**src/rtl/mem_access_stage_if.sv**
```systemverilog
// rtl/mem_access_stage_if.sv - req/ack memory bus between the MEM stage and image/data memory
interface mem_access_stage_if #(
    parameter int ADDR_W = 16
);
    logic              mem_req;
    logic              mem_we;
    logic [3:0]        mem_be;
    logic [ADDR_W-1:0] mem_addr;
    logic [31:0]       mem_wdata;
    logic [31:0]       mem_rdata;
    logic              mem_ack;

    modport master (
        output mem_req, mem_we, mem_be, mem_addr, mem_wdata,
        input  mem_rdata, mem_ack
    );

    modport slave (
        input  mem_req, mem_we, mem_be, mem_addr, mem_wdata,
        output mem_rdata, mem_ack
    );
endinterface

```
**src/rtl/mem_access_stage.sv**
```systemverilog
// rtl/mem_access_stage.sv - MEM pipeline stage: word/byte load/store over req/ack, one result per instruction
// Optional access timeout with sticky error flag: define MEM_TIMEOUT_EN.
module mem_access_stage #(
    parameter int ADDR_W  = 16,
    parameter int TIMEOUT = 255
) (
    input  logic                clk,
    input  logic                rst_n,
    input  logic                valid_In,
    input  logic                MEM_RD_In,
    input  logic                MEM_WR_In,
    input  logic                BYTE_In,
    input  logic [31:0]         ALU_Result_In,
    input  logic [31:0]         St_Data_In,
    input  logic [3:0]          Rg_In,
    input  logic                WE_C_In,
    input  logic                WE_V_In,
    input  logic                SEL_C_In,
    input  logic                SEL_DAT_In,
    input  logic                SEL_STO_In,
    mem_access_stage_if.master  mem,
    output logic                stall_out,
    output logic [31:0]         Do_Out,
    output logic [7:0]          Dob_Out,
    output logic [31:0]         ALU_Result_Out,
    output logic [3:0]          Rg_Out,
    output logic                WE_C_Out,
    output logic                WE_V_Out,
    output logic                SEL_C_Out,
    output logic                SEL_DAT_Out,
    output logic                SEL_STO_Out,
    output logic                mem_err
);
    typedef enum logic {S_IDLE, S_WAIT} state_t;

    state_t      state;
    logic        pend;
    logic [31:0] l_alu;
    logic [3:0]  l_rg;
    logic        l_we_c, l_we_v, l_sel_c, l_sel_dat, l_sel_sto;
    logic        l_load;
    logic [1:0]  l_lane;

    logic emit_now;
    logic accept;
    logic is_mem;

    assign stall_out = (state == S_WAIT) && !mem.mem_ack;
    // A held result (memory completion or a queued ALU op) leaves at this edge.
    assign emit_now  = ((state == S_IDLE) && pend) || ((state == S_WAIT) && mem.mem_ack);
    assign accept    = valid_In && ((state == S_IDLE) || mem.mem_ack);
    assign is_mem    = MEM_RD_In || MEM_WR_In;

`ifdef MEM_TIMEOUT_EN
    localparam int CNT_W = (TIMEOUT < 2) ? 1 : $clog2(TIMEOUT + 1);
    logic [CNT_W-1:0] cnt;
`else
    assign mem_err = 1'b0;
`endif

    always_ff @(posedge clk or negedge rst_n) begin
        if (!rst_n) begin
            state          <= S_IDLE;
            pend           <= 1'b0;
            l_alu          <= '0;
            l_rg           <= '0;
            l_we_c         <= 1'b0;
            l_we_v         <= 1'b0;
            l_sel_c        <= 1'b0;
            l_sel_dat      <= 1'b0;
            l_sel_sto      <= 1'b0;
            l_load         <= 1'b0;
            l_lane         <= '0;
            mem.mem_req    <= 1'b0;
            mem.mem_we     <= 1'b0;
            mem.mem_be     <= '0;
            mem.mem_addr   <= '0;
            mem.mem_wdata  <= '0;
            Do_Out         <= '0;
            Dob_Out        <= '0;
            ALU_Result_Out <= '0;
            Rg_Out         <= '0;
            WE_C_Out       <= 1'b0;
            WE_V_Out       <= 1'b0;
            SEL_C_Out      <= 1'b0;
            SEL_DAT_Out    <= 1'b0;
            SEL_STO_Out    <= 1'b0;
`ifdef MEM_TIMEOUT_EN
            cnt            <= '0;
            mem_err        <= 1'b0;
`endif
        end else begin
            WE_C_Out <= 1'b0;
            WE_V_Out <= 1'b0;

            if (emit_now) begin
                ALU_Result_Out <= l_alu;
                Rg_Out         <= l_rg;
                WE_C_Out       <= l_we_c;
                WE_V_Out       <= l_we_v;
                SEL_C_Out      <= l_sel_c;
                SEL_DAT_Out    <= l_sel_dat;
                SEL_STO_Out    <= l_sel_sto;
                if ((state == S_WAIT) && l_load) begin
                    Do_Out  <= mem.mem_rdata;
                    Dob_Out <= mem.mem_rdata[{l_lane, 3'b000} +: 8];
                end else begin
                    Do_Out  <= '0;
                    Dob_Out <= '0;
                end
            end

            if (state == S_IDLE) begin
                pend <= 1'b0;
            end
            if ((state == S_WAIT) && mem.mem_ack) begin
                mem.mem_req <= 1'b0;
                state       <= S_IDLE;
            end

`ifdef MEM_TIMEOUT_EN
            if ((state == S_WAIT) && !mem.mem_ack) begin
                if (cnt == CNT_W'(TIMEOUT - 1)) begin
                    mem.mem_req    <= 1'b0;
                    mem_err        <= 1'b1;
                    state          <= S_IDLE;
                    ALU_Result_Out <= l_alu;
                    Rg_Out         <= l_rg;
                    SEL_C_Out      <= l_sel_c;
                    SEL_DAT_Out    <= l_sel_dat;
                    SEL_STO_Out    <= l_sel_sto;
                    Do_Out         <= '0;
                    Dob_Out        <= '0;
                end else begin
                    cnt <= cnt + 1'b1;
                end
            end
`endif

            if (accept && (is_mem || emit_now)) begin
                l_alu     <= ALU_Result_In;
                l_rg      <= Rg_In;
                l_we_c    <= WE_C_In;
                l_we_v    <= WE_V_In;
                l_sel_c   <= SEL_C_In;
                l_sel_dat <= SEL_DAT_In;
                l_sel_sto <= SEL_STO_In;
                l_load    <= MEM_RD_In && !MEM_WR_In;
                l_lane    <= ALU_Result_In[1:0];
            end

            if (accept) begin
                if (is_mem) begin
                    state         <= S_WAIT;
                    pend          <= 1'b0;
                    mem.mem_req   <= 1'b1;
                    mem.mem_we    <= MEM_WR_In;
                    mem.mem_addr  <= ALU_Result_In[ADDR_W+1:2];
                    if (MEM_WR_In && BYTE_In) begin
                        mem.mem_be    <= 4'b0001 << ALU_Result_In[1:0];
                        mem.mem_wdata <= {4{St_Data_In[7:0]}};
                    end else begin
                        mem.mem_be    <= 4'hF;
                        mem.mem_wdata <= St_Data_In;
                    end
`ifdef MEM_TIMEOUT_EN
                    cnt <= '0;
`endif
                end else if (emit_now) begin
                    // Output registers are taken by the held result; queue this ALU op one cycle.
                    pend <= 1'b1;
                end else begin
                    ALU_Result_Out <= ALU_Result_In;
                    Rg_Out         <= Rg_In;
                    WE_C_Out       <= WE_C_In;
                    WE_V_Out       <= WE_V_In;
                    SEL_C_Out      <= SEL_C_In;
                    SEL_DAT_Out    <= SEL_DAT_In;
                    SEL_STO_Out    <= SEL_STO_In;
                    Do_Out         <= '0;
                    Dob_Out        <= '0;
                end
            end
        end
    end
endmodule

```
**src/flat_wrapper.sv**
```systemverilog
// flat-port wrapper written by rule: the top's interface ports become plain ports
module mem_access_stage_flat 
#(
    parameter int ADDR_W  = 16,
    parameter int TIMEOUT = 255
)
  (clk, rst_n, valid_In, MEM_RD_In, MEM_WR_In, BYTE_In, ALU_Result_In, St_Data_In, Rg_In, WE_C_In, WE_V_In, SEL_C_In, SEL_DAT_In, SEL_STO_In, stall_out, Do_Out, Dob_Out, ALU_Result_Out, Rg_Out, WE_C_Out, WE_V_Out, SEL_C_Out, SEL_DAT_Out, SEL_STO_Out, mem_err, mem_mem_req, mem_mem_we, mem_mem_be, mem_mem_addr, mem_mem_wdata, mem_mem_rdata, mem_mem_ack);
  mem_access_stage_if #(.ADDR_W(ADDR_W)) mem_i ();
  input  logic clk;
  input  logic rst_n;
  input  logic valid_In;
  input  logic MEM_RD_In;
  input  logic MEM_WR_In;
  input  logic BYTE_In;
  input  logic [31:0] ALU_Result_In;
  input  logic [31:0] St_Data_In;
  input  logic [3:0] Rg_In;
  input  logic WE_C_In;
  input  logic WE_V_In;
  input  logic SEL_C_In;
  input  logic SEL_DAT_In;
  input  logic SEL_STO_In;
  output logic stall_out;
  output logic [31:0] Do_Out;
  output logic [7:0] Dob_Out;
  output logic [31:0] ALU_Result_Out;
  output logic [3:0] Rg_Out;
  output logic WE_C_Out;
  output logic WE_V_Out;
  output logic SEL_C_Out;
  output logic SEL_DAT_Out;
  output logic SEL_STO_Out;
  output logic mem_err;
  output wire logic [$bits(mem_i.mem_req)-1:0] mem_mem_req;
  output wire logic [$bits(mem_i.mem_we)-1:0] mem_mem_we;
  output wire logic [$bits(mem_i.mem_be)-1:0] mem_mem_be;
  output wire logic [$bits(mem_i.mem_addr)-1:0] mem_mem_addr;
  output wire logic [$bits(mem_i.mem_wdata)-1:0] mem_mem_wdata;
  input wire logic [$bits(mem_i.mem_rdata)-1:0] mem_mem_rdata;
  input wire logic [$bits(mem_i.mem_ack)-1:0] mem_mem_ack;
  assign mem_mem_req = mem_i.mem_req;
  assign mem_mem_we = mem_i.mem_we;
  assign mem_mem_be = mem_i.mem_be;
  assign mem_mem_addr = mem_i.mem_addr;
  assign mem_mem_wdata = mem_i.mem_wdata;
  assign mem_i.mem_rdata = mem_mem_rdata;
  assign mem_i.mem_ack = mem_mem_ack;
  mem_access_stage #(.ADDR_W(ADDR_W), .TIMEOUT(TIMEOUT)) u_core (.clk(clk), .rst_n(rst_n), .valid_In(valid_In), .MEM_RD_In(MEM_RD_In), .MEM_WR_In(MEM_WR_In), .BYTE_In(BYTE_In), .ALU_Result_In(ALU_Result_In), .St_Data_In(St_Data_In), .Rg_In(Rg_In), .WE_C_In(WE_C_In), .WE_V_In(WE_V_In), .SEL_C_In(SEL_C_In), .SEL_DAT_In(SEL_DAT_In), .SEL_STO_In(SEL_STO_In), .mem(mem_i), .stall_out(stall_out), .Do_Out(Do_Out), .Dob_Out(Dob_Out), .ALU_Result_Out(ALU_Result_Out), .Rg_Out(Rg_Out), .WE_C_Out(WE_C_Out), .WE_V_Out(WE_V_Out), .SEL_C_Out(SEL_C_Out), .SEL_DAT_Out(SEL_DAT_Out), .SEL_STO_Out(SEL_STO_Out), .mem_err(mem_err));
endmodule
```
**config.mk**
```make
export PLATFORM = ihp-sg13g2
export DESIGN_NAME = mem_access_stage_flat
export DESIGN_NICKNAME = d
export VERILOG_FILES = /design/src/rtl/mem_access_stage_if.sv /design/src/rtl/mem_access_stage.sv /design/src/flat_wrapper.sv
export SDC_FILE = /design/constraint.sdc
export NUM_CORES = 1
export LEC_CHECK = 0
export BUFFER_PORTS_ARGS = -buffer_cell sg13g2_buf_4
export CAP_MARGIN = 20
export CORE_ASPECT_RATIO = 0.5
export CORE_MARGIN = 20
export CORE_UTILIZATION = 45
export CTS_CLUSTER_SIZE = 6
export DETAILED_ROUTE_END_ITERATION = 8
export GPL_TIMING_DRIVEN = 0
export MAX_ROUTING_LAYER = Metal4
export PLACE_DENSITY = 0.73
export SLEW_MARGIN = 15
export SYNTH_ARGS = -nofsm -noshare
export SYNTH_HDL_FRONTEND = slang
export SYNTH_SLANG_ARGS = --single-unit
```
**constraint.sdc**
```tcl
create_clock -name clk -period 1.38 [get_ports clk]
set_input_delay 0.138 -clock clk [delete_from_list [all_inputs] [get_ports clk]]
set_output_delay 0.138 -clock clk [all_outputs]
set_load 0.005 [all_outputs]
```
**ihp-sg13g2_excerpts/config.mk**
```make
# Excerpt of ihp-sg13g2/config.mk
# The design's config.mk overrides what is set with ?=.
export DONT_USE_CELLS += \
sg13g2_lgcp_1 \
sg13g2_sighold \
sg13g2_slgcp_1 \
sg13g2_dfrbp_2
export MIN_ROUTING_LAYER    ?= Metal2
export MAX_ROUTING_LAYER    ?= Metal5
```
**ihp-sg13g2_excerpts/tech.lef**
```lef
# Excerpt of ihp-sg13g2/lef/sg13g2_tech.lef
LAYER Metal2
  TYPE ROUTING ;
  DIRECTION VERTICAL ;
  PITCH 0.48 ;
  WIDTH 0.20 ;
END Metal2
LAYER Metal3
  TYPE ROUTING ;
  DIRECTION HORIZONTAL ;
  PITCH 0.42 ;
  WIDTH 0.20 ;
END Metal3
LAYER Metal4
  TYPE ROUTING ;
  DIRECTION VERTICAL ;
  PITCH 0.48 ;
  WIDTH 0.20 ;
END Metal4
LAYER Metal5
  TYPE ROUTING ;
  DIRECTION HORIZONTAL ;
  PITCH 0.42 ;
  WIDTH 0.20 ;
END Metal5
# Excerpt of ihp-sg13g2/lef/sg13g2_stdcell.lef
SITE CoreSite
  CLASS CORE ;
  SIZE 0.48 BY 3.78 ;
END CoreSite
```
**ihp-sg13g2_excerpts/setRC.tcl**
```tcl
# Excerpt of ihp-sg13g2/setRC.tcl
# Resistance in kohm and capacitance in pF, per um of wire. Final timing uses extracted values instead.
set_layer_rc -layer Metal2 -resistance 2.53519E-03 -capacitance 1.69121E-04
set_layer_rc -layer Metal3 -resistance 1.54329E-03 -capacitance 1.82832E-04
set_layer_rc -layer Metal4 -resistance 6.31424E-04 -capacitance 1.66454E-04
set_layer_rc -layer Metal5 -resistance 6.84051E-04 -capacitance 8.57431E-05
set_wire_rc -signal -resistance 2.07259E-03 -capacitance 1.73072E-04
set_wire_rc -clock -resistance 2.48603E-03 -capacitance 1.44812E-04
```
**ihp-sg13g2_excerpts/cells.lib**
```liberty
/* Parts of the Liberty data used for synthesis and timing (excerpt, values as in the source).
   Cells: for some kinds of gate, the type with the most total area after synthesis of run 1. It
   also covers part of the worst setup path after synthesis of run 1. Delay tables are given for
   some arcs of that path, cut to the rows and columns near its slews and loads. Where several
   tables fit an arc's edges, the slowest sets its delay; tables that set no delay on this path are
   left out. Everything else is left out. */
/* ihp-sg13g2/lib/sg13g2_stdcell_typ_1p20V_25C.lib */
library (sg13g2_stdcell_typ_1p20V_25C) {
  delay_model : table_lookup;
  capacitive_load_unit (1,pf);
  leakage_power_unit : "1pW";
  time_unit : "1ns";
  voltage_unit : "1V";
  input_threshold_pct_fall : 50;
  input_threshold_pct_rise : 50;
  nom_temperature : 25;
  nom_voltage : 1.2;
  output_threshold_pct_fall : 50;
  output_threshold_pct_rise : 50;
  slew_lower_threshold_pct_fall : 20;
  slew_lower_threshold_pct_rise : 20;
  slew_upper_threshold_pct_fall : 80;
  slew_upper_threshold_pct_rise : 80;
  operating_conditions (sg13g2_stdcell_typ_1p20V_25C) {
    process : 1;
    temperature : 25;
    voltage : 1.2;
  }
  lu_table_template (TIMING_DELAY_7x7ds1) {
    variable_1 : input_net_transition;
    variable_2 : total_output_net_capacitance;
  }
  cell (sg13g2_buf_16) {
    area : 45.36;
    pin (X) {
      direction : "output";
      function : "A";
      timing () {
        related_pin : "A";
        timing_sense : positive_unate;
        timing_type : combinational;
        cell_rise (TIMING_DELAY_7x7ds1) {
          index_1 ("0.0186, 0.0966, 0.174");
          index_2 ("0.001, 0.3744");
          values ( \
            "0.0559696, 0.129942", \
            "0.09361, 0.168776", \
            "0.118026, 0.195208" \
          );
        }
      }
    }
    pin (A) {
      direction : "input";
      capacitance : 0.0170499;
    }
  }
  cell (sg13g2_buf_8) {
    area : 23.5872;
    pin (X) {
      direction : "output";
      function : "A";
      timing () {
        related_pin : "A";
        timing_sense : positive_unate;
        timing_type : combinational;
        cell_fall (TIMING_DELAY_7x7ds1) {
          index_1 ("0.0186, 0.0966, 0.174");
          index_2 ("0.001, 0.1872");
          values ( \
            "0.0630408, 0.128584", \
            "0.100198, 0.166951", \
            "0.124937, 0.193854" \
          );
        }
      }
    }
    pin (A) {
      direction : "input";
      capacitance : 0.00856578;
    }
  }
  cell (sg13g2_dfrbpq_1) {
    area : 48.9888;
    cell_leakage_power : 510.516;
    pin (Q) {
      direction : "output";
      function : "IQ";
      timing () {
        related_pin : "CLK";
        timing_sense : non_unate;
        timing_type : rising_edge;
        cell_fall (TIMING_DELAY_7x7ds1) {
          index_1 ("0.0186, 0.0966");
          index_2 ("0.001, 0.0234");
          values ( \
            "0.154285, 0.209118", \
            "0.191894, 0.246853" \
          );
        }
      }
    }
    pin (CLK) {
      direction : "input";
      capacitance : 0.00276968;
    }
    pin (D) {
      direction : "input";
      capacitance : 0.00141962;
    }
    pin (RESET_B) {
      direction : "input";
      capacitance : 0.00508666;
    }
    ff (IQ,IQN) {
      clear : "RESET_B'";
      clocked_on : "CLK";
      next_state : "D";
    }
  }
  cell (sg13g2_inv_1) {
    area : 5.4432;
    cell_leakage_power : 63.0032;
    pin (Y) {
      direction : "output";
      function : "!(A)";
    }
    pin (A) {
      direction : "input";
      capacitance : 0.00286745;
    }
  }
  cell (sg13g2_mux2_1) {
    area : 18.144;
    cell_leakage_power : 246.339;
    pin (X) {
      direction : "output";
      function : "(!S*A0)+(S*A1)";
      timing () {
        related_pin : "S";
        timing_sense : negative_unate;
        timing_type : combinational;
        when : "(A0 * !A1)";
        cell_fall (TIMING_DELAY_7x7ds1) {
          index_1 ("0.0186, 0.0966, 0.174");
          index_2 ("0.001, 0.0234");
          values ( \
            "0.138607, 0.204684", \
            "0.171992, 0.237997", \
            "0.193266, 0.259153" \
          );
        }
      }
    }
    pin (A0) {
      direction : "input";
      capacitance : 0.00278055;
    }
    pin (A1) {
      direction : "input";
      capacitance : 0.00288461;
    }
    pin (S) {
      direction : "input";
      capacitance : 0.00505031;
    }
  }
  cell (sg13g2_nand3b_1) {
    area : 12.7008;
    pin (Y) {
      direction : "output";
      function : "!(!A_N*B*C)";
      timing () {
        related_pin : "A_N";
        timing_sense : positive_unate;
        timing_type : combinational;
        cell_rise (TIMING_DELAY_7x7ds1) {
          index_1 ("0.174, 0.3294, 0.6408");
          index_2 ("0.001, 0.0234");
          values ( \
            "0.109583, 0.17525", \
            "0.139806, 0.207043", \
            "0.180736, 0.252942" \
          );
        }
      }
    }
    pin (A_N) {
      direction : "input";
      capacitance : 0.00222256;
    }
    pin (B) {
      direction : "input";
      capacitance : 0.00297309;
    }
    pin (C) {
      direction : "input";
      capacitance : 0.00298984;
    }
  }
  cell (sg13g2_nor4_2) {
    area : 21.7728;
    pin (Y) {
      direction : "output";
      function : "!(A+B+C+D)";
      timing () {
        related_pin : "B";
        timing_sense : negative_unate;
        timing_type : combinational;
        cell_rise (TIMING_DELAY_7x7ds1) {
          index_1 ("0.0186, 0.0966");
          index_2 ("0.001, 0.0468, 0.078");
          values ( \
            "0.106402, 0.381209, 0.565723", \
            "0.131772, 0.407908, 0.592791" \
          );
        }
      }
    }
    pin (A) {
      direction : "input";
      capacitance : 0.00575888;
    }
    pin (B) {
      direction : "input";
      capacitance : 0.00571716;
    }
    pin (C) {
      direction : "input";
      capacitance : 0.00567206;
    }
    pin (D) {
      direction : "input";
      capacitance : 0.00553397;
    }
  }
  cell (sg13g2_o21ai_1) {
    area : 9.072;
    cell_leakage_power : 126.64;
    pin (Y) {
      direction : "output";
      function : "!((A1+A2)*B1)";
    }
    pin (A1) {
      direction : "input";
      capacitance : 0.00337155;
    }
    pin (A2) {
      direction : "input";
      capacitance : 0.0033406;
    }
    pin (B1) {
      direction : "input";
      capacitance : 0.00320963;
    }
  }
}
```
== The excerpt's cells in the synthesized netlist of run 1 ==
Cells by type
  dfrbpq_1: number 179, area of all instances 8769.0 um2
  mux2_1: number 96, area of all instances 1741.8 um2
  o21ai_1: number 84, area of all instances 762.0 um2
  inv_1: number 85, area of all instances 462.7 um2
  buf_16: number 4, area of all instances 181.4 um2
  buf_8: number 6, area of all instances 141.5 um2
  nand3b_1: number 2, area of all instances 25.4 um2
  nor4_2: number 1, area of all instances 21.8 um2
  types not in the excerpt (18): number 216, area of all instances 2342.7 um2
  total: number 673, area of all instances 14448.4 um2

== Cell delays on the worst setup path before layout of run 1 ==
OpenSTA, ideal clock, no wires.
Start of the path
  path type: register to register
  launch clock arrival: 0.0000 ns
Arcs
  dfrbpq_1: pins CLK->Q, edges rise->fall, slew at the input 0.0000 ns, fanout 1, output load 0.0084 pF, cell delay 0.1635 ns
  buf_8: pins A->X, edges fall->fall, slew at the input 0.0358 ns, fanout 7, output load 0.0276 pF, cell delay 0.0806 ns
  nor4_2: pins B->Y, edges fall->rise, slew at the input 0.0264 ns, fanout 4, output load 0.0156 pF, cell delay 0.1963 ns
  nand3b_1: pins A_N->Y, edges rise->rise, slew at the input 0.1914 ns, fanout 1, output load 0.0087 pF, cell delay 0.1356 ns
  buf_8: pins A->X, edges rise->rise, slew at the input 0.0624 ns, fanout 6, output load 0.0795 pF, cell delay 0.1081 ns
  buf_16: pins A->X, edges rise->rise, slew at the input 0.0538 ns, fanout 10, output load 0.0510 pF, cell delay 0.0829 ns
  mux2_1: pins S->X, edges rise->fall, slew at the input 0.0281 ns, fanout 1, output load 0.0014 pF, cell delay 0.1440 ns
End of the path
  data arrival time: 0.9110 ns
  required time: 1.2569 ns
  path slack: 0.3459 ns

==> flow_metrics.py, run 1 <==
metrics = {
    "worst_setup_path": {
        "cp-startpoint": "u_core.state",
        "worst_setup_path_end_kind": "register",
        "setup.worst_path.start_class": "register",
        "worstSetupPathType": "register to register",
        "arrival_ps": 1540,
        "path_max_fanout": 8,
        "reg2reg_to": "u_core.ALU_Result_Out[10]",
        "reg2reg_depth": 9,
        "cp-endpoint": "u_core.ALU_Result_Out[10]",
        "cp.required_ps": 1610,
        "ff2ff_setup_slack_ps": 70,
        "r2r_start": "u_core.state",
    },
    "route": {
        "drt_iter0_markers": 414,
        "postRouteAntennaNets": 0,
        "drc": 0,
        "routed_wl_um": 38500,
        "routedWlPerCell_um": 33.9,
        "num_vias": 6797,
        "first_pass_iters": 4,
        "avgViaCountPerCell": 5.98,
    },
    "placement": {
        "place_ws_ps": -230,
        "post-dp-hpwl_um": 28800,
        "gp_congestion": 0.592,
        "place_area_sq_um": 18500,
        "io_buffers": 244,
    },
    "clock_tree": {
        "cts_max_path_buffers": 3,
        "tritoncts": "done",
        "cts_max_level": 5,
        "clock_sinks": 179,
        "path_clk_slew_ps": 30,
        "cts_buffers": 49,
        "insertion_delay_ps": 370,
        "ctsRootBufferMaster": "buf_8",
    },
    "global_routing": {
        "overflow": 0,
        "grt_pass1_wl_um": 57000,
        "grt_max_degree": 17,
        "antenna_found_initial": 0,
        "grt_pass1_vias": 7238,
        "track_usage_pct": 14.2,
    },
    "sta": {
        "slew_headroom_pct": 84.0,
        "skew_ps": 7.02,
        "finalWorstSetupSlack_ps": 66.8,
        "whs_ps": 19.4,
        "final_hold_viol_count": 0,
        "final_max_slew_viol_count": 0,
        "drv_fanout": 1,
        "setup_violations": 0,
        "rsz0062_at_grt": "no",
        "max_freq_mhz": 761,
        "worstMarginPinSlew_ps": 401,
        "period_needed_ps": 1310,
        "period_share_pct": 95.2,
    },
    "floorplanning": {
        "pin_count": 249,
        "coreArea_sq_um": 30600,
        "fp-row-count": 32,
        "die_x_um": 293,
        "initial_core_util_pct": 47.2,
        "die_area_sq_um": 48900,
        "die_h_um": 167,
        "num_tap_cells": 0,
    },
    "final_layout": {
        "final_cell_area_sq_um": 21500,
        "fin_nets": 1238,
        "drive_gt1_share_pct": 30.0,
        "fin_util_pct": 70.3,
        "areaGrowthSynthToFinish_pct": 48.9,
        "antenna_cells": 0,
    },
    "synth": {
        "synth.net_count": 785,
        "yosys_warnings": 1,
        "synth_cell_types": 26,
        "synth_seq_cells": 179,
        "yosysTopAreaCell": "dfrbpq_1",
        "postSynthCellCount": 673,
        "synth_seq_area_share_pct": 60.7,
        "syn_area_per_cell_sq_um": 21.5,
        "netlist_area_sq_um": 14400,
        "synth_top_area_share_pct": 60.7,
        "ys_top_cells_by_area": "dfrbpq_1 (61%), mux2_1 (12%), o21ai_1 (5.3%)",
        "ys.flop_type": "dfrbpq_1",
    },
    "min_path": {
        "hp-class": "input port to register",
    },
    "run_status": {
        "violations": "fanout limit",
        "status": "complete, but fails checks",
    },
    "pwr": {
        "vdd_ir_drop_max_uv": 10300,
        "p_per_area_nw_per_um2": 780,
        "power_mw": 16.8,
        "power.leakage_nw": 804,
    },
    "flow_run": {
        "drv_cap": 0,
    },
}
## worst min path at each step
stage / start / to / slack (ps) / depth (start not counted)
2_1_floorplan: mem_mem_rdata[0] / u_core.Do_Out[0] / 230 / 2
3_5_place_dp: u_core.Dob_Out[4] / u_core.Dob_Out[4] / 290 / 2
3_3_place_gp: u_core.Dob_Out[4] / u_core.Dob_Out[4] / 290 / 2
4_1_cts: mem_mem_ack / u_core.mem.mem_req / 2 / 3
6_report: mem_mem_ack / u_core.mem.mem_req / 20 / 3
5_1_grt: mem_mem_ack / u_core.mem.mem_req / 3 / 3
## critical path, stage by stage (launching register included)
cell and delay, ps:
dfrbpq_1 190, buf_8 90, mux2_1 160, buf_4 100
a21o_1 120, buf_4 80, buf_4 100, buf_4 90
buf_2 130, o21ai_1 120
## synthesized netlist by cell type (2+ instances only)
master    number
buf_4         10
mux2_1        96
buf_16         4
o21ai_1       84
buf_2          8
and2_1        42
a22oi_1       40
a21o_1        27
inv_1         85
nand2_1       43
nand3b_1       2
mux4_1         8
and3_1         8
nor2_1         2
buf_1         20
buf_8          6
dfrbpq_1     179
## per-stage QoR
stage               TNS [ps]  cells
global placement      -23380    917
detailed placement    -13080    992
floorplan                  0    673
finish                     0   1137
global route               0   1137
CTS                        0   1137
## routing by layer
| layer | share of wire (%) | track usage, % | vias to the layer above | wire length [um] |
|---|---|---|---|---|
| Metal4 | 4.5 | 0.569 | 0 | 1730 |
| Metal1 | - | - | 3343 | - |
| Metal5 | 0 | - | - | 0 |
| Metal2 | 58 | 28.1 | 3276 | 22300 |
| Metal3 | 38 | 14.0 | 178 | 14500 |
## sequential cells by signal, summed over array words and instances, names as in the netlist, 4 cells and up
register	cells
u_core.ALU_Result_Out	32
u_core.mem.mem_addr	16
u_core.Do_Out	32
u_core.Rg_Out	4
u_core.mem.mem_wdata	32
u_core.l_rg	4
u_core.l_alu	31
u_core.Dob_Out	8
u_core.mem.mem_be	4
## layout by cell type, fill, tap and decap left out, types with 2 or more instances in the layout
master and n:
buf_4 260, buf_16 20, a21o_1 27, nor2_1 2, nand2_1 43, buf_8 39
buf_2 18, buf_1 81, mux2_1 96, and2_1 42, a22oi_1 40, mux4_1 8
nand3b_1 2, dlygate4sd3_1 81, inv_1 98, and3_1 8, o21ai_1 84, dfrbpq_1 179
## cells by family (layout without fill, tap and decap cells)
group	count (synthesis)	in the layout	synth area share [%]
muxes	104	104	14.2
buffers and inverters	133	597	7.95
and+or+nand+nor	105	105	6.49
AOI/OAI and AO/OA	151	151	10.7
other	1	1	0.0502
DFF	179	179	60.7
## power breakdown
part	switching, mW	internal (mW)
Clock	1.72	3.47
Combinational	1.13	1.79
Sequential	0.367	8.30
## layout make-up
type                            count  area [sq um]
Fill cell                        1241          9090
Sequential cell                   179          8770
Timing Repair Buffer              402          5480
Multi-Input combinational cell    360          4530
Clock buffer                       49          1500
Buffer                             48           691
Inverter                           85           463
Clock inverter                     13          70.8
Tie cell                            1          7.26
## repair_timing
action / 4_1_cts / 5_1_grt
hold buffers: 81 / 0
pin swaps: 1 / 4
hold endpoints to repair: 97 / 0
setup buffers: 2 / 0
endpoints found under the setup margin: 98 / 89
resized for setup: 10 / 11
Note: power is estimated with default switching activity, not from simulation.
==> inputs of run 2 (changes only) <==
Settings changed: SETUP_SLACK_MARGIN set to 0.1.
==> flow_metrics.py, run 2 (synthesized netlist as in run 1, its figures left out) <==
metrics = {
    "floorplanning": {
        "initial_core_util_pct": 47.2,
        "die_h_um": 167,
        "die_x_um": 293,
        "fp-row-count": 32,
        "pin_count": 249,
        "num_tap_cells": 0,
        "die_area_sq_um": 48900,
        "coreArea_sq_um": 30600,
    },
    "pwr": {
        "p_int_mw": 13.6,
        "power_mw": 16.9,
        "clockPowerShare_pct": 30.7,
        "switching_share_pct": 19.2,
        "power.leakage_nw": 800,
        "p_per_area_nw_per_um2": 777,
        "combPwrFrac_pct": 18.0,
        "pwr-share-seq_pct": 51.3,
        "vdd_ir_drop_max_uv": 11300,
        "switchingPower_mw": 3.25,
    },
    "final_layout": {
        "num-fill-cells": 1211,
        "areaGrowthSynthToFinish_pct": 50.5,
        "reg_top3": "u_core.ALU_Result_Out (32), u_core.Do_Out (32), u_core.mem.mem_wdata (32)",
        "antenna_cells": 0,
        "final-seq-area_sq_um": 8770,
        "final_cell_mix": "buf_4 (258), dfrbpq_1 (179), inv_1 (98), mux2_1 (96), o21ai_1 (84)",
        "multi_input_area_sq_um": 4530,
        "fin_nets": 1243,
        "final_common_cell": "buf_4",
        "stdcell_count": 1142,
        "drive_gt1_share_pct": 30.6,
    },
    "worst_setup_path": {
        "max_stage_delay_ps": 190,
        "worstSetupPathType": "register to register",
        "crit_top_cell": "buf_8",
        "setup.worst_path.start_class": "register",
        "path_max_fanout": 8,
        "arrival_ps": 1450,
        "worst_setup_path_end_kind": "register",
        "crit_buf_inv": 6,
        "crit_family": "buffers and inverters",
        "cp.required_ps": 1610,
        "slowest_stage": "dfrbpq_1",
        "crit_chain": "buf_8, mux2_1, buf_8, a21o_1, buf_8, buf_16, buf_8, buf_8, o21ai_1",
    },
    "route": {
        "drt_iter0_markers": 396,
        "drc": 0,
        "routedWlPerCell_um": 33.7,
        "first_pass_iters": 5,
        "routed_wl_um": 38500,
        "avgViaCountPerCell": 5.99,
        "postRouteAntennaNets": 0,
        "num_vias": 6843,
    },
    "clock_tree": {
        "cts_max_path_buffers": 3,
        "cts_buffers": 49,
        "tritoncts": "done",
        "cts_max_level": 5,
        "insertion_delay_ps": 370,
        "ctsRootBufferMaster": "buf_8",
        "path_clk_slew_ps": 30,
        "clock_sinks": 179,
    },
    "sta": {
        "slew_headroom_pct": 82.9,
        "final_hold_viol_count": 0,
        "period_share_pct": 88.8,
        "setup-tns-final_ps": 0,
        "rsz0062_at_grt": "no",
        "period_needed_ps": 1230,
        "worstMarginPinSlew_ps": 429,
        "setup_violations": 0,
        "whs_ps": 20.8,
        "final_max_slew_viol_count": 0,
        "max_freq_mhz": 816,
        "drv_fanout": 1,
        "skew_ps": 5.54,
    },
    "min_path": {
        "hp-class": "input port to register",
    },
    "placement": {
        "io_buffers": 244,
        "post-dp-hpwl_um": 28800,
        "post-place-cells": 992,
        "gp_congestion": 0.592,
    },
    "global_routing": {
        "antenna_found_initial": 0,
        "grt_pass1_wl_um": 57200,
        "track_usage_pct": 14.2,
        "overflow": 0,
        "grt_pass1_vias": 7253,
        "grt_max_degree": 17,
    },
    "run_status": {
        "status": "complete, but fails checks",
        "violations": "fanout limit",
    },
    "flow_run": {
        "drv_cap": 0,
    },
}
-- run 2: cell count changes in the layout (fill, tap and decap cells not counted) --
cell | previous run | this run
buf_8 | 39 | 50
buf_1 | 81 | 78
buf_2 | 18 | 16
buf_4 | 260 | 258
buf_16 | 20 | 21
-- run 2: stage by stage --
stage               utilization, %  area [sq um]  setup slack (ps)
finish                        71.1         21700               155
global placement              58.8         18000              -205
global route                  71.1         21700              93.4
floorplan                        -         14400               346
detailed placement            60.6         18500              -230
CTS                           70.4         21600               106
-- run 2: timing repair --
item / 4_1_cts / 5_1_grt
hold buffers: 81 / 0
setup buffers: 2 / 5
cloned: 0 / 0
setup endpoints to repair: 115 / 109
pin swaps: 3 / 6
hold endpoints to repair: 97 / 0
gates resized for setup: 27 / 24
-- run 2: final cells by class --
cell class              count  share of cell area (%)
inverters                  85                    2.13
clock inverters            13                   0.325
clock buffers              49                    6.92
plain buffers              48                    3.39
tie cells                   1                  0.0334
multi-input cells         360                    20.8
flip-flops and latches    179                    40.3
repair buffers            407                    26.1
-- run 2: metal layers --
metal | global-route usage (%) | up-vias | wire [um]
Metal5 | - | - | 0
Metal4 | 0.534 | 0 | 1520
Metal3 | 14.0 | 157 | 14400
Metal2 | 28.2 | 3315 | 22600
Metal1 | - | 3371 | -
-- run 2: final timing paths --
| check | cells past startpoint | slack [ps] | from | to |
|---|---|---|---|---|
| setup / recovery | 9 | 150 | u_core.state | u_core.Do_Out[9] |
| hold / removal | 3 | 20 | mem_mem_ack | u_core.mem.mem_req |
| setup reg to reg | 9 | 150 | u_core.state | u_core.Do_Out[9] |
| hold reg to reg | 2 | 300 | u_core.Dob_Out[2] | u_core.Dob_Out[2] |
| max in group asynchronous | 5 | 500 | rst_n | u_core.l_rg[3] |
| min in group asynchronous | 2 | 170 | rst_n | u_core.mem.mem_wdata[5] |
-- run 2: power groups by stage --
stage          clock network [mW]  logic, mW  registers [mW]
2_1_floorplan                   0       1.09            8.63
3_3_place_gp                    0       2.63            8.69
3_5_place_dp                    0       2.75            8.71
4_1_cts                      5.21       2.98            8.66
5_1_grt                      5.44       3.26            8.73
6_report                     5.19       3.03            8.67
-- run 2: worst min-delay path, delay by kind of cell --
family	cells	cell delay, ps
and+or+nand+nor	1	30
buffers and inverters	1	60
AOI/OAI and AO/OA	1	90
==> inputs of run 3 (changes only) <==
--- a/config.mk
+++ b/config.mk
@@ -9,5 +9,7 @@
 export CAP_MARGIN = 20
+export CELL_PAD_IN_SITES_DETAIL_PLACEMENT = 0
+export CELL_PAD_IN_SITES_GLOBAL_PLACEMENT = 2
 export CORE_ASPECT_RATIO = 0.5
 export CORE_MARGIN = 20
-export CORE_UTILIZATION = 45
+export CORE_UTILIZATION = 36
 export CTS_CLUSTER_SIZE = 6
@@ -16,3 +18,3 @@
 export MAX_ROUTING_LAYER = Metal4
-export PLACE_DENSITY = 0.73
+export PLACE_DENSITY = 0.83
 export SETUP_SLACK_MARGIN = 0.1
==> constraint.sdc (replaced) <==
create_clock -name clk -period 1.38 [get_ports clk]
set_input_delay 0.276 -clock clk [delete_from_list [all_inputs] [get_ports clk]]
set_output_delay 0.276 -clock clk [all_outputs]
set_load 0.005 [all_outputs]
==> flow_metrics.py, run 3 (synthesized netlist as in run 1, its figures left out) <==
metrics = {
    "global_routing": {
        "track_usage_pct": 11.6,
        "overflow": 0,
        "grt_max_degree": 17,
        "antenna_found_initial": 0,
        "grt_pass1_vias": 6935,
        "grt_pass1_wl_um": 55300,
    },
    "route": {
        "avgViaCountPerCell": 5.97,
        "top_layer_used": "Metal4",
        "wl_metal2_um": 22600,
        "first_pass_iters": 4,
        "drt_iter0_markers": 337,
        "drc": 0,
        "routedWlPerCell_um": 35.6,
        "dr_wl_metal3_um": 14200,
        "postRouteAntennaNets": 0,
        "routed_wl_um": 37700,
        "num_vias": 6326,
        "wl_metal4_um": 933,
    },
    "pwr": {
        "power.leakage_nw": 1300,
        "vdd_ir_drop_max_uv": 10800,
        "power_mw": 18.6,
        "p_per_area_nw_per_um2": 884,
    },
    "sta": {
        "period_needed_ps": 1220,
        "final_max_slew_viol_count": 0,
        "period_share_pct": 88.2,
        "finalWorstSetupSlack_ps": 162,
        "worstMarginPinSlew_ps": 398,
        "drv_fanout": 1,
        "max_freq_mhz": 821,
        "slew_headroom_pct": 84.1,
        "skew_ps": 4.05,
        "whs_ps": 150,
        "rsz0062_at_grt": "no",
        "final_hold_viol_count": 0,
        "setup_violations": 0,
    },
    "min_path": {
        "hp-class": "input port to register",
        "worstHoldStart": "mem_mem_rdata[16]",
    },
    "floorplanning": {
        "die_x_um": 323,
        "pin_count": 249,
        "die_h_um": 182,
        "num_tap_cells": 0,
        "fp-row-count": 36,
        "die_area_sq_um": 58700,
        "initial_core_util_pct": 37.6,
        "coreArea_sq_um": 38500,
    },
    "clock_tree": {
        "tritoncts": "done",
        "cts_buffers": 49,
        "insertion_delay_ps": 290,
        "ctsRootBufferMaster": "buf_16",
        "path_clk_slew_ps": 20,
        "cts_max_path_buffers": 3,
        "cts_max_level": 5,
        "clock_sinks": 179,
        "ctsHoldBuffers": 0,
    },
    "final_layout": {
        "reg_top3": "u_core.ALU_Result_Out (32), u_core.Do_Out (32), u_core.mem.mem_wdata (32)",
        "drive_gt1_share_pct": 33.3,
        "areaGrowthSynthToFinish_pct": 45.8,
        "final_cell_area_sq_um": 21100,
        "fin_nets": 1160,
        "antenna_cells": 0,
        "final_common_cell": "buf_4",
        "fin_util_pct": 54.7,
        "final_cell_mix": "buf_4 (266), dfrbpq_1 (178), inv_1 (98), mux2_1 (96), o21ai_1 (84)",
    },
    "worst_setup_path": {
        "cp-startpoint": "u_core.state",
        "r2r_start": "u_core.state",
        "arrival_ps": 1370,
        "cp.required_ps": 1530,
        "worstSetupPathType": "register to register",
        "path_max_fanout": 8,
        "worst_setup_path_end_kind": "register",
        "setup.worst_path.start_class": "register",
    },
    "placement": {
        "place_ws_ps": -433,
        "place_area_sq_um": 18500,
        "gp_congestion": 0.568,
        "io_buffers": 244,
        "post-dp-hpwl_um": 30400,
    },
    "run_status": {
        "status": "complete, but fails checks",
        "violations": "fanout limit",
    },
    "flow_run": {
        "drv_cap": 0,
    },
}
[run 3: cell types whose count changed in the layout (fill, tap and decap cells not counted)]
cell,before,now
buf_1,78,73
buf_16,21,54
buf_2,16,19
buf_4,258,266
buf_8,50,9
dfrbpq_1,179,178
dfrbpq_2,0,1
dlygate4sd3_1,81,0
[run 3: report_power, final]
group          switching (mW)  internal, mW
logic                    1.10          1.72
clock network            1.98          5.17
registers               0.348          8.31
[run 3: worst paths after layout]
path                                             endpoint  slack [ps]  cells after the start
worst max-delay path                    u_core.Do_Out[15]         160                      9
worst min-delay path                    u_core.Do_Out[16]         150                      3
worst max register to register          u_core.Do_Out[15]         160                      9
worst min register to register  u_core.ALU_Result_Out[30]         290                      2
max in group asynchronous               u_core.Do_Out[21]         200                      6
min in group asynchronous                u_core.l_alu[20]         550                      3
[run 3: layout make-up]
class | instances | area, sq um
clock inverter | 13 | 70.8
timing repair buffer | 324 | 4290
multi-input combinational | 360 | 4530
tie | 1 | 7.26
fill | 1997 | 17400
inverter | 85 | 463
buffer | 48 | 709
clock buffer | 49 | 2220
sequential | 179 | 8770
[run 3: metrics by stage]
stage	TNS (ps)	cells
2_1_floorplan	0	673
3_3_place_gp	-54430	917
3_5_place_dp	-39480	992
4_1_cts	0	1056
5_1_grt	0	1059
6_report	0	1059
[run 3: per-layer routing]
metal | vias to the layer above | global-route usage (%)
Metal5 | - | -
Metal4 | 0 | 0
Metal1 | 3202 | -
Metal2 | 3045 | 23.3
Metal3 | 79 | 11.5
[run 3: critical path, cell delays in order (launching register included)]
cell and delay [ps]:
dfrbpq_2 180, buf_8 80, mux2_1 170, buf_8 80, a21o_1 100, buf_4 90, buf_16 90, buf_4 80
buf_4 100, o21ai_1 100
[run 3: repair_timing]
action,CTS,global route
gates resized for setup,27,20
cloned,0,0
pin swaps,2,2
setup buffers,2,3
setup endpoints to repair,120,116
